===== src/rtl/seq_det_pkg.sv =====
// Shared types and constants for the programmable serial pattern detector.
// Counter feature macro: SEQ_DET_MATCH_CNT_EN.
package seq_det_pkg;

    localparam logic [3:0] DEF_PAT = 4'b1011;

    typedef enum logic {
        MODE_NONOVL = 1'b0,
        MODE_OVL    = 1'b1
    } mode_e;

    function automatic int fill_w(input int n);
        return $clog2(n + 1);
    endfunction

endpackage


===== src/rtl/seq_det_window.sv =====
// Bit history, fill tracking and pattern comparison.
// match_next is combinational and reflects the bit being accepted this cycle.
module seq_det_window
    import seq_det_pkg::*;
#(
    parameter int PAT_LEN = 4,
    parameter int FW      = fill_w(PAT_LEN)
) (
    input  logic               clk,
    input  logic               reset,
    input  logic               clear,
    input  logic               shift,
    input  logic               sequence_in,
    input  mode_e              mode,
    input  logic [PAT_LEN-1:0] pattern,
    output logic               match_next
);

    localparam logic [FW-1:0] FULL = FW'(PAT_LEN);

    logic [PAT_LEN-1:0] history;
    logic [FW-1:0]      fill;
    logic [PAT_LEN-1:0] hist_shift;
    logic [FW-1:0]      fill_inc;
    logic [FW-1:0]      fill_nxt;

    always_comb begin
        hist_shift = {history[PAT_LEN-2:0], sequence_in};
        fill_inc   = (fill == FULL) ? FULL : fill + 1'b1;
        match_next = shift && (fill_inc == FULL) && (hist_shift == pattern);
        // Non-overlapping mode demands a fresh window after every hit
        fill_nxt   = (match_next && mode == MODE_NONOVL) ? '0 : fill_inc;
    end

    always_ff @(posedge clk) begin
        if (reset) begin
            history <= '0;
            fill    <= '0;
        end else begin
            unique case (1'b1)
                clear: begin
                    history <= '0;
                    fill    <= '0;
                end
                shift: begin
                    history <= hist_shift;
                    fill    <= fill_nxt;
                end
                default: ;
            endcase
        end
    end

endmodule


===== src/rtl/seq_detect_param.sv =====
// Runtime-programmable serial pattern detector with match pulse and counter.
// Define SEQ_DET_MATCH_CNT_EN to build match_count / count_sat.
module seq_detect_param
    import seq_det_pkg::*;
#(
    parameter int                 PAT_LEN   = 4,
    parameter logic [PAT_LEN-1:0] RESET_PAT = PAT_LEN'(DEF_PAT),
    parameter int                 CNT_W     = 8
) (
    input  logic               clk,
    input  logic               reset,
    input  logic               sequence_in,
    input  logic               valid_in,
    input  logic [PAT_LEN-1:0] pattern_in,
    input  logic               pattern_load,
    input  logic               overlap_en,
    output logic               detector_out,
    output logic [CNT_W-1:0]   match_count,
    output logic               count_sat
);

    logic [PAT_LEN-1:0] pattern_q;
    logic               shift;
    logic               match_next;
    mode_e              mode;

    // A load in the same cycle as a valid bit drops that bit
    assign shift = valid_in & ~pattern_load;
    assign mode  = mode_e'(overlap_en);

    seq_det_window #(
        .PAT_LEN (PAT_LEN)
    ) u_window (
        .clk         (clk),
        .reset       (reset),
        .clear       (pattern_load),
        .shift       (shift),
        .sequence_in (sequence_in),
        .mode        (mode),
        .pattern     (pattern_q),
        .match_next  (match_next)
    );

    always_ff @(posedge clk) begin
        if (reset) begin
            pattern_q    <= RESET_PAT;
            detector_out <= 1'b0;
        end else begin
            if (pattern_load) begin
                pattern_q <= pattern_in;
            end
            detector_out <= match_next;
        end
    end

`ifdef SEQ_DET_MATCH_CNT_EN
    localparam logic [CNT_W-1:0] CNT_MAX = '1;

    assign count_sat = (match_count == CNT_MAX);

    always_ff @(posedge clk) begin
        if (reset) begin
            match_count <= '0;
        end else if (match_next && !count_sat) begin
            match_count <= match_count + 1'b1;
        end
    end
`else
    assign match_count = '0;
    assign count_sat   = 1'b0;
`endif

endmodule


===== config.mk =====
export PLATFORM = asap7
export DESIGN_NAME = seq_detect_param
export DESIGN_NICKNAME = d
export VERILOG_FILES = /design/src/rtl/seq_det_pkg.sv /design/src/rtl/seq_det_window.sv /design/src/rtl/seq_detect_param.sv
export SDC_FILE = /design/constraint.sdc
export NUM_CORES = 1
export LEC_CHECK = 0
export ABC_AREA = 1
export BUFFER_PORTS_ARGS = -buffer_cell BUFx2_ASAP7_75t_R
export CAP_MARGIN = 20
export CORE_MARGIN = 1.5
export CORE_UTILIZATION = 51
export CORNER = TC
export CTS_CLUSTER_DIAMETER = 30
export DETAILED_ROUTE_END_ITERATION = 10
export PLACE_DENSITY = 0.84
export SYNTH_ARGS = -nofsm -noshare
export SYNTH_HDL_FRONTEND = slang
export SYNTH_SLANG_ARGS = --single-unit
export TNS_END_PERCENT = 5

===== constraint.sdc =====
# times in ps, capacitances in fF
create_clock -name clk -period 210 [get_ports clk]
set_input_delay 42 -clock clk [delete_from_list [all_inputs] [get_ports clk]]
set_output_delay 42 -clock clk [all_outputs]
set_load 0.5 [all_outputs]

# Word-level counts from Yosys, hierarchy flattened
# Index checks and enable logic that the tools add are counted.
word_totals:
  input_bits: 10
  output_inout_bits: 10
  register_bits: 11
  word_cells: 19
classes:
  reduce_logical: 4
  n_bitwise: 3
  n_eq_ne: 3
  n_mux: 4
  addsub: 1
op_table:
  columns: ["operator", "count"]
  rows:
  - ["3-bit case mux with 2 select lines", 2]
  - ["3-bit equality test, second input constant", 2]
  - ["3-bit 2-to-1 mux", 2]
  - ["4-bit equality test", 1]
  - ["3-bit by 1-bit adder with 3-bit output, second input constant", 1]
  - ["1-bit logical AND", 3]
  - ["1-bit inverter", 2]
  - ["2-bit nonzero test", 1]
  - ["1-bit bitwise AND", 1]

# Logic depth before layout (Yosys ltp)
# Gate-level depths: netlist of run 1.
depth:
  word_depth: 8
  depth_mapped: 6
  depth_no_buf: 6

# By module
# From an unflattened synthesis of run 1, not the netlist that was laid out.
unflattened:
  hier_cells: 78
  area_unflattened_um2: 10.498
by_module_without_submodules:
  columns: ["mod", "instances", "cells_each", "area_each_um2"]
  rows:
  - ["seq_det_window", 1, 41, 5.438]
  - ["seq_detect_param", 1, 37, 5.059]

# Worst setup path before layout of run 1
# OpenSTA, ideal clock, no wires.
synth_timing:
  path_type: "register to register"
  startpoint: "register u_window.fill[0]"
  endpoint: "register detector_out"
  path_stages_with_launch: 6
  arrival_ps: 165.8
  slack_ps: 24.1
  setup_time_ps: 20.2
  required_ps: 189.8
  synth_period_minus_slack_ps: 185.9
  cell_sequence: "DFFHQNx1 -> INVx2 -> NAND2x1 -> NAND2x1 -> AND3x2 -> AND3x2"
synth_via:
  elab_chain_len: 5
synth_lines:
  columns: ["item", "line", "source"]
  rows:
  - ["from (decl)", "seq_det_window.sv:22", "logic [FW-1:0] fill;"]
  - ["from (signal assigned)", "seq_det_window.sv:47", "fill <= fill_nxt;"]
  - ["3-bit by 1-bit adder with 3-bit output / 3-bit equality test (equally long branches)", "seq_det_window.sv:29", "fill_inc = (fill == FULL) ? FULL : fill + 1'b1;"]
  - ["3-bit 2-to-1 mux (*)", "seq_det_window.sv:29", null]
  - ["3-bit equality test (*)", "seq_det_window.sv:30", "match_next = shift && (fill_inc == FULL) && (hist_shift == pattern);"]
  - ["1-bit logical AND (*) (2 in a row)", "seq_det_window.sv:30", null]
  - ["to (signal assigned)", "seq_detect_param.sv:52", "detector_out <= match_next;"]
  - ["to (decl)", "seq_detect_param.sv:17", "output logic detector_out,"]
# Mark *: on every way between the ends. The rest lies on a longest branch, timed or not.
# A chain may end at the register's enable or synchronous reset.

# Worst setup path after layout of run 1
# Same ends and word-level chain as after synthesis.

==> results of run 1 <==
==> synthesized netlist by cell type, drive strengths merged <==
library cell,n
OR3,3
NAND2,4
AO32,1
OAI21,5
AO22,3
NOR2,3
AND2,5
AND3,2
INV,9
OA21,1
AOI21,4
BUF,11
NAND3,1
DFFHQN,11
XNOR2,1
OA211,2
XOR2,3
TIELO,1
==> critical path, cell delays in order (launching register included) <==
cell	delay, ps
DFFHQNx1	68
INVx2	18
NAND2x1	18
NAND2x1	13
AND3x2	33
AND3x2	29
==> power groups by stage <==
stage,combinational (W),sequential (W),clock [W]
after detailed placement,0.0000189,0.0000689,0
after global routing,0.0000201,0.0000666,0.0000433
after floorplan,0.0000187,0.0000686,0
after CTS,0.0000189,0.0000665,0.0000406
after global placement,0.0000187,0.0000688,0
final,0.0000191,0.0000665,0.0000403
==> registers in the layout, summed over array words and instances (netlist names) <==
name,flops
detector_out,1
pattern_q,4
u_window.history,3
u_window.fill,3
==> placed cells by master, fill, tap and decap left out <==
cell type	count
OR3x1	3
NOR2x1	2
BUFx3	1
INVx2	2
AO32x1	1
INVx1	6
TIELOx1	9
NAND3x1	1
AND2x4	1
NAND2x1	4
OA211x2	2
XOR2x2	3
BUFx2	14
INVx5	1
AND2x2	4
DFFHQNx1	11
OA21x2	1
NOR2x2	1
AND3x2	2
AO22x1	3
OAI21x1	5
AOI21x1	4
XNOR2x2	1
==> layout make-up <==
class,count,share of cell area
well taps,30,0.08415
flip-flops and latches,11,0.3086
tie cells,9,0.03787
multi-input cells,38,0.4166
clock buffers,4,0.02805
repair buffers,11,0.07854
inverters,9,0.04628
==> final timing paths <==
path                                                    start                             to  slack [ps]  depth (start not counted)
worst max-delay path            u_window.fill[0]$_SDFFE_PP0P_        detector_out$_SDFF_PP0_          21                          5
worst min-delay path                                    reset  u_window.fill[2]$_SDFFE_PP0P_          18                          2
worst max register to register  u_window.fill[0]$_SDFFE_PP0P_        detector_out$_SDFF_PP0_          21                          5
worst min register to register      pattern_q[1]$_SDFFE_PP1P_      pattern_q[1]$_SDFFE_PP1P_          55                          1
==> kinds of logic (layout without fill, tap and decap cells) <==
| logic type | after synthesis | count (layout) | share of synthesized area |
|---|---|---|---|
| xor+xnor | 4 | 4 | 0.07051 |
| buf+inv | 20 | 24 | 0.1667 |
| other cells | 1 | 9 | 0.004808 |
| compound gates | 16 | 16 | 0.2083 |
| simple gates | 18 | 18 | 0.1971 |
| flops | 11 | 11 | 0.3526 |
==> metal layers <==
layer,wire length (um),track usage,vias to the layer above,share of wire
M6,0,0,0,0
M5,14,0.03331,0,0.10
M2,49,0.06557,261,0.36
M1,-,-,232,-
M7,0,0,-,0
M3,59,0.06609,27,0.43
M4,13,0.02128,13,0.095
==> per-stage QoR <==
step	hold slack, ps	total power, W	instance area, sq um
after detailed placement	54.68	0.00008775	10.10
after CTS	17.00	0.0001260	10.40
after floorplan	48.63	0.00008730	9.448
after global routing	15.57	0.0001300	10.40
final	17.73	0.0001258	10.40
after global placement	54.13	0.00008747	10.10
==> impl_metrics.json, run 1 <==
{
  "avgViaCountPerCell": 4.759,
  "p_leak_nw": 7.994,
  "wire_per_inst_um": 1.223,
  "start_kind": "register",
  "holdBufCountCts": 0,
  "fmax_mhz": 5296,
  "hp-class": "primary input to register",
  "maxCapViolations": 0,
  "grt_first_pass_wirelength_um": 225,
  "synth_top_cell_by_area": "DFFHQNx1",
  "avgSynthCellArea_sq_um": 0.1300,
  "tns_ps": 0,
  "drt_pre_antenna_iters": 3,
  "status": "complete, no violations",
  "path_max_fanout": 4,
  "multi_input_area_sq_um": 4.330,
  "clock_latency_ps": 41,
  "cts_setup_buffers": 0,
  "grt_usage": 0.03734,
  "rsz0062_at_grt": "no",
  "cts.sinks": 11,
  "place_inst": 108,
  "grt_max_degree": 8,
  "cts-resized-gates": 0,
  "drtAntennaViolNets": 0,
  "vias": 533,
  "p_per_area_mw_per_mm2": 12110,
  "ios": 20,
  "area_growth_syn_to_layout_pct": 14.26,
  "dieArea_sq_um": 52.17,
  "crit_type": "register to register",
  "dp_hpwl_um": 116.2,
  "seq_area_sq_um": 3.208,
  "port_buffers": 10,
  "overflow": 0,
  "worst_slew_pin_slew_ps": 49.81,
  "netlist_area_sq_um": 9.098,
  "grt_pass1_vias": 538,
  "synthCells": 70,
  "seq_area_frac_synth": 0.3526,
  "endpoint_kind": "register",
  "seqPwrFrac": 0.528,
  "root_buffer": "BUFx2",
  "p_sw_w": 0.00003296,
  "ir_worst_vdd_mv": 3.013,
  "fin_nets": 93,
  "hold_viol": 0,
  "final_cells": 112,
  "h-tree-depth": 1,
  "synth.distinct_cells": 24,
  "globalplace.congestion": 0.4681,
  "drive_gt1_frac": 0.4024,
  "drv_slew": 0,
  "setup_slack_ps": 21.18,
  "finClkSkew_ps": 2.552,
  "initial_utilization": 0.5403,
  "critPathRequiredTime_ps": 241,
  "coreArea_sq_um": 16.84,
  "synth_top_area_share": 0.3526,
  "drc": 0,
  "fill_cells": 96,
  "wl_um": 137,
  "power_frac_clock": 0.320,
  "netSwitchingFraction": 0.2619,
  "rows": 15,
  "fp.dieH_um": 7.223,
  "p_int_w": 0.00009287,
  "crit_arrival_ps": 220,
  "die_w_um": 7.223,
  "post-route-period-util": 0.8991,
  "max-slew-margin-rel": 0.8444,
  "cts.path.max_buffers": 2,
  "cts_tree": "done",
  "dp_worst_setup_slack_ps": 16.82,
  "period_needed_ps": 188.8,
  "antenna_cells": 0,
  "setup_violations": 0,
  "synth-seq-cells": 11,
  "utilization": 0.6173,
  "clk_pin_slew_ps": 21,
  "cts_made_buffers": 3,
  "drt_first_iter_violations": 3,
  "synthTopCellsByArea": "DFFHQNx1 (35%), BUFx2 (7.2%), OAI21x1 (6.4%)",
  "comb_power_share": 0.151,
  "synth_warnings": 1
}
Note: power is estimated with default switching activity, not from simulation.
==> run 2, diff against run 1 <==
CORE_UTILIZATION = 50   (was 51)
PLACE_DENSITY = 0.82   (was 0.84)
==> run 2 against run 1 <==
  * Utilization fell by 0.79 points
  * Wire length increased by 2.2%
  * Count of clock-buffer cells in the layout did not move
  * Sequential cell count is the same
  * Design area did not move
  * First-iteration DRC count decreased by 33%
  * Via count is 0.38% higher
  * Clock power shrank 2%
  * Fmax shrank 0.50%
  * Setup slack got worse by 0.95 ps
  * Critical path type unchanged
==> impl_metrics.json, run 2 (synthesis results as in run 1) <==
{
  "status": "complete, no violations",
  "crit_type": "register to register",
  "cts_tree": "done",
  "tns_ps": 0,
  "r2r_end": "detector_out$_SDFF_PP0_",
  "coreArea_sq_um": 17.06,
  "crit_arrival_ps": 219,
  "drc": 0,
  "comb_power_share": 0.152,
  "critical_path.endpoint": "detector_out$_SDFF_PP0_",
  "p_leak_nw": 7.994,
  "cts-resized-gates": 0,
  "overflow": 0,
  "p_int_w": 0.00009288,
  "drt_pre_antenna_iters": 2,
  "fin_nets": 93,
  "die_w_um": 7.265,
  "r2r_cells": 5,
  "hp-class": "primary input to register",
  "initial_utilization": 0.5333,
  "cts_setup_buffers": 0,
  "h-tree-depth": 1,
  "grtUsagem3": 0.06196,
  "cts.sinks": 11,
  "avgViaCountPerCell": 4.777,
  "area_growth_syn_to_layout_pct": 14.26,
  "root_buffer": "BUFx2",
  "layout_common_cells": "BUFx2 (14), DFFHQNx1 (11), TIELOx1 (9)",
  "wire_per_inst_um": 1.250,
  "max-slew-margin-rel": 0.8387,
  "rrSetupSlack_ps": 20,
  "p_sw_w": 0.00003220,
  "drt_first_iter_violations": 2,
  "path_max_fanout": 4,
  "worst_slew_pin_slew_ps": 51.62,
  "drtAntennaViolNets": 0,
  "final_common_cell": "BUFx2",
  "dp_hpwl_um": 117.4,
  "fp.dieH_um": 7.265,
  "clock_latency_ps": 40,
  "clk_pin_slew_ps": 20,
  "top_register": "pattern_q",
  "critPathRequiredTime_ps": 239,
  "holdBufCountCts": 0,
  "antenna_cells": 0,
  "p_per_area_mw_per_mm2": 12030,
  "port_buffers": 10,
  "reg2reg_from": "u_window.fill[0]$_SDFFE_PP0P_",
  "power_frac_clock": 0.316,
  "rsz0062_at_grt": "no",
  "maxCapViolations": 0,
  "drv_slew": 0,
  "vias": 535,
  "period_needed_ps": 189.8,
  "grt_first_pass_wirelength_um": 235,
  "cts_made_buffers": 3,
  "grtUsagem4": 0.01703,
  "wl_um": 140,
  "cts.path.max_buffers": 2,
  "utilization": 0.6094,
  "setup_violations": 0,
  "post-route-period-util": 0.9037,
  "fmax_mhz": 5270,
  "grt_usage": 0.03611,
  "netSwitchingFraction": 0.2574,
  "rows": 15,
  "dieArea_sq_um": 52.78,
  "globalplace.congestion": 0.4642,
  "use_m2": 0.07281,
  "ios": 20,
  "startpoint": "u_window.fill[0]$_SDFFE_PP0P_",
  "reg_top3": "pattern_q x4, u_window.fill x3, u_window.history x3",
  "ir_worst_vdd_mv": 3.661,
  "hold_viol": 0,
  "drive_gt1_frac": 0.4024,
  "largest_register_ffs": 4,
  "top_usage_layer": "M2",
  "finClkSkew_ps": 3.120,
  "start_kind": "register",
  "grt_max_degree": 8,
  "endpoint_kind": "register",
  "seqPwrFrac": 0.531,
  "grt_pass1_vias": 562
}
run 2: cell counts in the layout (fill, tap and decap cells not counted):
No cell type changed its count.
run 2: worst min path at each step:
stage | to | cells after the start | slack (ps) | start
2_1_floorplan | pattern_q[0]$_SDFFE_PP1P_ | 2 | 49 | pattern_in[0]
3_3_place_gp | pattern_q[1]$_SDFFE_PP1P_ | 1 | 55 | pattern_q[1]$_SDFFE_PP1P_
3_5_place_dp | pattern_q[1]$_SDFFE_PP1P_ | 1 | 55 | pattern_q[1]$_SDFFE_PP1P_
4_1_cts | u_window.fill[2]$_SDFFE_PP0P_ | 2 | 21 | reset
5_1_grt | u_window.fill[2]$_SDFFE_PP0P_ | 2 | 21 | reset
6_report | u_window.fill[2]$_SDFFE_PP0P_ | 2 | 21 | reset
run 2: critical path: stages, from the launching register on:
cell and delay [ps]:
DFFHQNx1 67, INVx2 18, NAND2x1 18, NAND2x1 14, AND3x2 33, AND3x2 28
run 2: layout make-up:
type	count	area [sq um]
Clock buffer	4	0.2916
Multi-Input combinational cell	38	4.330
Sequential cell	11	3.208
Timing Repair Buffer	11	0.8165
Inverter	9	0.4811
Tie cell	9	0.3937
Fill cell	103	6.663
Tap cell	30	0.8748
run 2: layer usage:
| metal | wire [um] | vias up |
|---|---|---|
| M2 | 55 | 268 |
| M3 | 58 | 26 |
| M1 | - | 232 |
| M5 | 16 | 0 |
| M7 | 0 | - |
| M6 | 0 | 0 |
| M4 | 10 | 9 |
run 2: power by group through the flow:
stage                     registers, W  logic (W)  clock network, W
after global routing         0.0000665  0.0000201         0.0000424
final                        0.0000664  0.0000191         0.0000396
after floorplan              0.0000686  0.0000187                 0
after detailed placement     0.0000688  0.0000189                 0
after CTS                    0.0000664  0.0000189         0.0000401
after global placement       0.0000688  0.0000186                 0
run 2: through the flow:
stage	instances	power (W)	cell area, sq um	setup WS (ps)	hold WS (ps)
2_1_floorplan	78	0.00008730	9.448	24.06	48.63
3_3_place_gp	108	0.00008742	10.10	21.86	54.68
3_5_place_dp	108	0.00008771	10.10	16.62	54.82
4_1_cts	112	0.0001255	10.40	20.72	20.65
5_1_grt	112	0.0001290	10.40	14.27	20.57
6_report	112	0.0001251	10.40	20.23	21.00
==> run 3, diff against run 2 <==
ABC_AREA = 0   (was 1)
PLACE_DENSITY = 0.83   (was 0.82)
==> run 3 against run 2 <==
  * Sequential power is 1% higher
  * Sequential cell count did not move
  * Global-route usage grew 0.14 points
  * Count of clock-buffer cells in the layout did not move
  * Sequential share of layout area grew 0.31 points
  * Largest cell class unchanged
==> impl_metrics.json, run 3 <==
{
  "avgViaCountPerCell": 5.053,
  "p_int_w": 0.00009189,
  "status": "complete, no violations",
  "setup_violations": 0,
  "drt_pre_antenna_iters": 2,
  "endpoint_kind": "register",
  "grt_pass1_vias": 574,
  "synthCells": 70,
  "drc": 0,
  "rows": 15,
  "fin_nets": 94,
  "maxCapViolations": 0,
  "fmax_mhz": 5285,
  "cts.sinks": 11,
  "netlist_area_sq_um": 8.733,
  "m3_length_um": 60,
  "ios": 20,
  "vias": 571,
  "drtAntennaViolNets": 0,
  "synth_warnings": 1,
  "cts_tree": "done",
  "worst_slew_pin_slew_ps": 65.05,
  "critPathRequiredTime_ps": 240,
  "synth_top_cell_by_area": "DFFHQNx1",
  "area_growth_syn_to_layout_pct": 17.87,
  "h-tree-depth": 1,
  "cts_made_buffers": 3,
  "grt_usage": 0.03752,
  "clk_pin_slew_ps": 21,
  "tns_ps": 0,
  "period_needed_ps": 189.2,
  "max-slew-margin-rel": 0.7967,
  "synth.most_common_cell": "DFFHQNx1",
  "crit_arrival_ps": 219,
  "drt_first_iter_violations": 35,
  "reg_top3": "pattern_q x4, u_window.fill x3, u_window.history x3",
  "hold_path_depth": 2,
  "hold_viol": 0,
  "rsz0062_at_grt": "no",
  "globalplace.congestion": 0.4691,
  "coreArea_sq_um": 16.84,
  "antenna_cells": 0,
  "p_leak_nw": 8.092,
  "hp-class": "primary input to register",
  "initial_utilization": 0.5186,
  "synth-seq-cells": 11,
  "overflow": 0,
  "clock_latency_ps": 40,
  "p_per_area_mw_per_mm2": 11950,
  "wl_m4_um": 16,
  "top_layer_used": "M5",
  "holdBufCountCts": 0,
  "cts.path.max_buffers": 2,
  "avgSynthCellArea_sq_um": 0.1248,
  "ir_worst_vdd_mv": 3.262,
  "drive_gt1_frac": 0.3735,
  "final_common_cell": "BUFx2",
  "synthTopCellsByCount": "DFFHQNx1 (11), BUFx2 (9), NAND2x1 (7), OA211x2 (7), INVx1 (6)",
  "wl_um": 141,
  "crit_type": "register to register",
  "grt_max_degree": 10,
  "dp_hpwl_um": 119.1,
  "seq_area_frac_synth": 0.3673,
  "cts-resized-gates": 0,
  "finClkSkew_ps": 2.162,
  "wire_per_inst_um": 1.248,
  "port_buffers": 10,
  "utilization": 0.6113,
  "die_w_um": 7.179,
  "synth_ff_type": "DFFHQNx1",
  "p_sw_w": 0.00003112,
  "netSwitchingFraction": 0.2530,
  "r2r_cells": 4,
  "power_frac_clock": 0.322,
  "path_max_fanout": 6,
  "ys_async_sr_fraction": 0,
  "wl_m2_um": 48,
  "post-route-period-util": 0.9011,
  "largest_register_ffs": 4,
  "cts_setup_buffers": 0,
  "synth.distinct_cells": 22,
  "grt_first_pass_wirelength_um": 233,
  "fp.dieH_um": 7.179,
  "dieArea_sq_um": 51.54,
  "fill_cells": 93,
  "synthTopCellsByArea": "DFFHQNx1 (37%), OA211x2 (9.3%), XNOR2x1 (8.0%)",
  "layout_common_cells": "BUFx2 (14), DFFHQNx1 (11), TIELOx1 (9)",
  "comb_power_share": 0.132,
  "root_buffer": "BUFx2",
  "top_register": "pattern_q",
  "synth_top_area_share": 0.3673,
  "start_kind": "register",
  "seqPwrFrac": 0.546,
  "drv_slew": 0
}
[run 3: per-layer routing]
| layer | up-vias | global-route usage |
|---|---|---|
| M7 | - | 0 |
| M6 | 0 | 0 |
| M5 | 0 | 0.04163 |
| M4 | 13 | 0.01718 |
| M3 | 40 | 0.05823 |
| M2 | 288 | 0.07210 |
| M1 | 230 | - |
[run 3: cell families (layout without fill, tap and decap cells)]
family | count (synthesis) | count (layout) | share of synthesized area
buffers and inverters | 18 | 23 | 0.1319
AO/OA/AOI/OAI | 13 | 13 | 0.1619
AND/OR/NAND/NOR | 22 | 22 | 0.2337
flip-flops | 11 | 11 | 0.3673
other | 1 | 9 | 0.005008
XOR/XNOR | 5 | 5 | 0.1002
[run 3: area by class of cell]
cell class | count | area (sq um) | area share
multi-input combinational | 40 | 4.330 | 0.4207
sequential | 11 | 3.208 | 0.3116
tap | 30 | 0.8748 | 0.08499
timing repair buffer | 11 | 0.8165 | 0.07932
tie | 9 | 0.3937 | 0.03824
inverter | 8 | 0.3791 | 0.03683
clock buffer | 4 | 0.2916 | 0.02833
[run 3: worst paths after layout]
kind,slack [ps],to,start
worst max-delay path,21,u_window.fill[2]$_SDFFE_PP0P_,u_window.fill[0]$_SDFFE_PP0P_
worst min-delay path,29,pattern_q[3]$_SDFFE_PP1P_,reset
worst max register to register,21,u_window.fill[2]$_SDFFE_PP0P_,u_window.fill[0]$_SDFFE_PP0P_
worst min register to register,71,u_window.fill[2]$_SDFFE_PP0P_,u_window.fill[2]$_SDFFE_PP0P_
[run 3: power by group through the flow]
stage / Sequential, W / Combinational (W) / Clock, W
global placement: 0.0000695 / 0.0000158 / 0
global route: 0.0000672 / 0.0000173 / 0.0000422
CTS: 0.0000672 / 0.0000161 / 0.0000403
floorplan: 0.0000693 / 0.0000144 / 0
finish: 0.0000672 / 0.0000162 / 0.0000396
detailed placement: 0.0000696 / 0.0000161 / 0
[run 3: critical path: stages (launching register included)]
cell	delay, ps
DFFHQNx1	79
NOR2x2	21
XNOR2x1	24
OR4x1	41
OAI21x1	14
[run 3: per-stage QoR]
step                      instances  hold slack, ps  instance area (sq um)  setup slack, ps  total power, W
final                           113           29.30                  10.29            20.77       0.0001230
after detailed placement        109           70.80                  10.00            16.62      0.00008560
after CTS                       113           28.78                  10.29            20.58       0.0001236
after global routing            113           29.04                  10.29            14.06       0.0001267
after global placement          109           71.21                  10.00            19.87      0.00008532
after floorplan                  78           47.73                  9.083            22.37      0.00008368
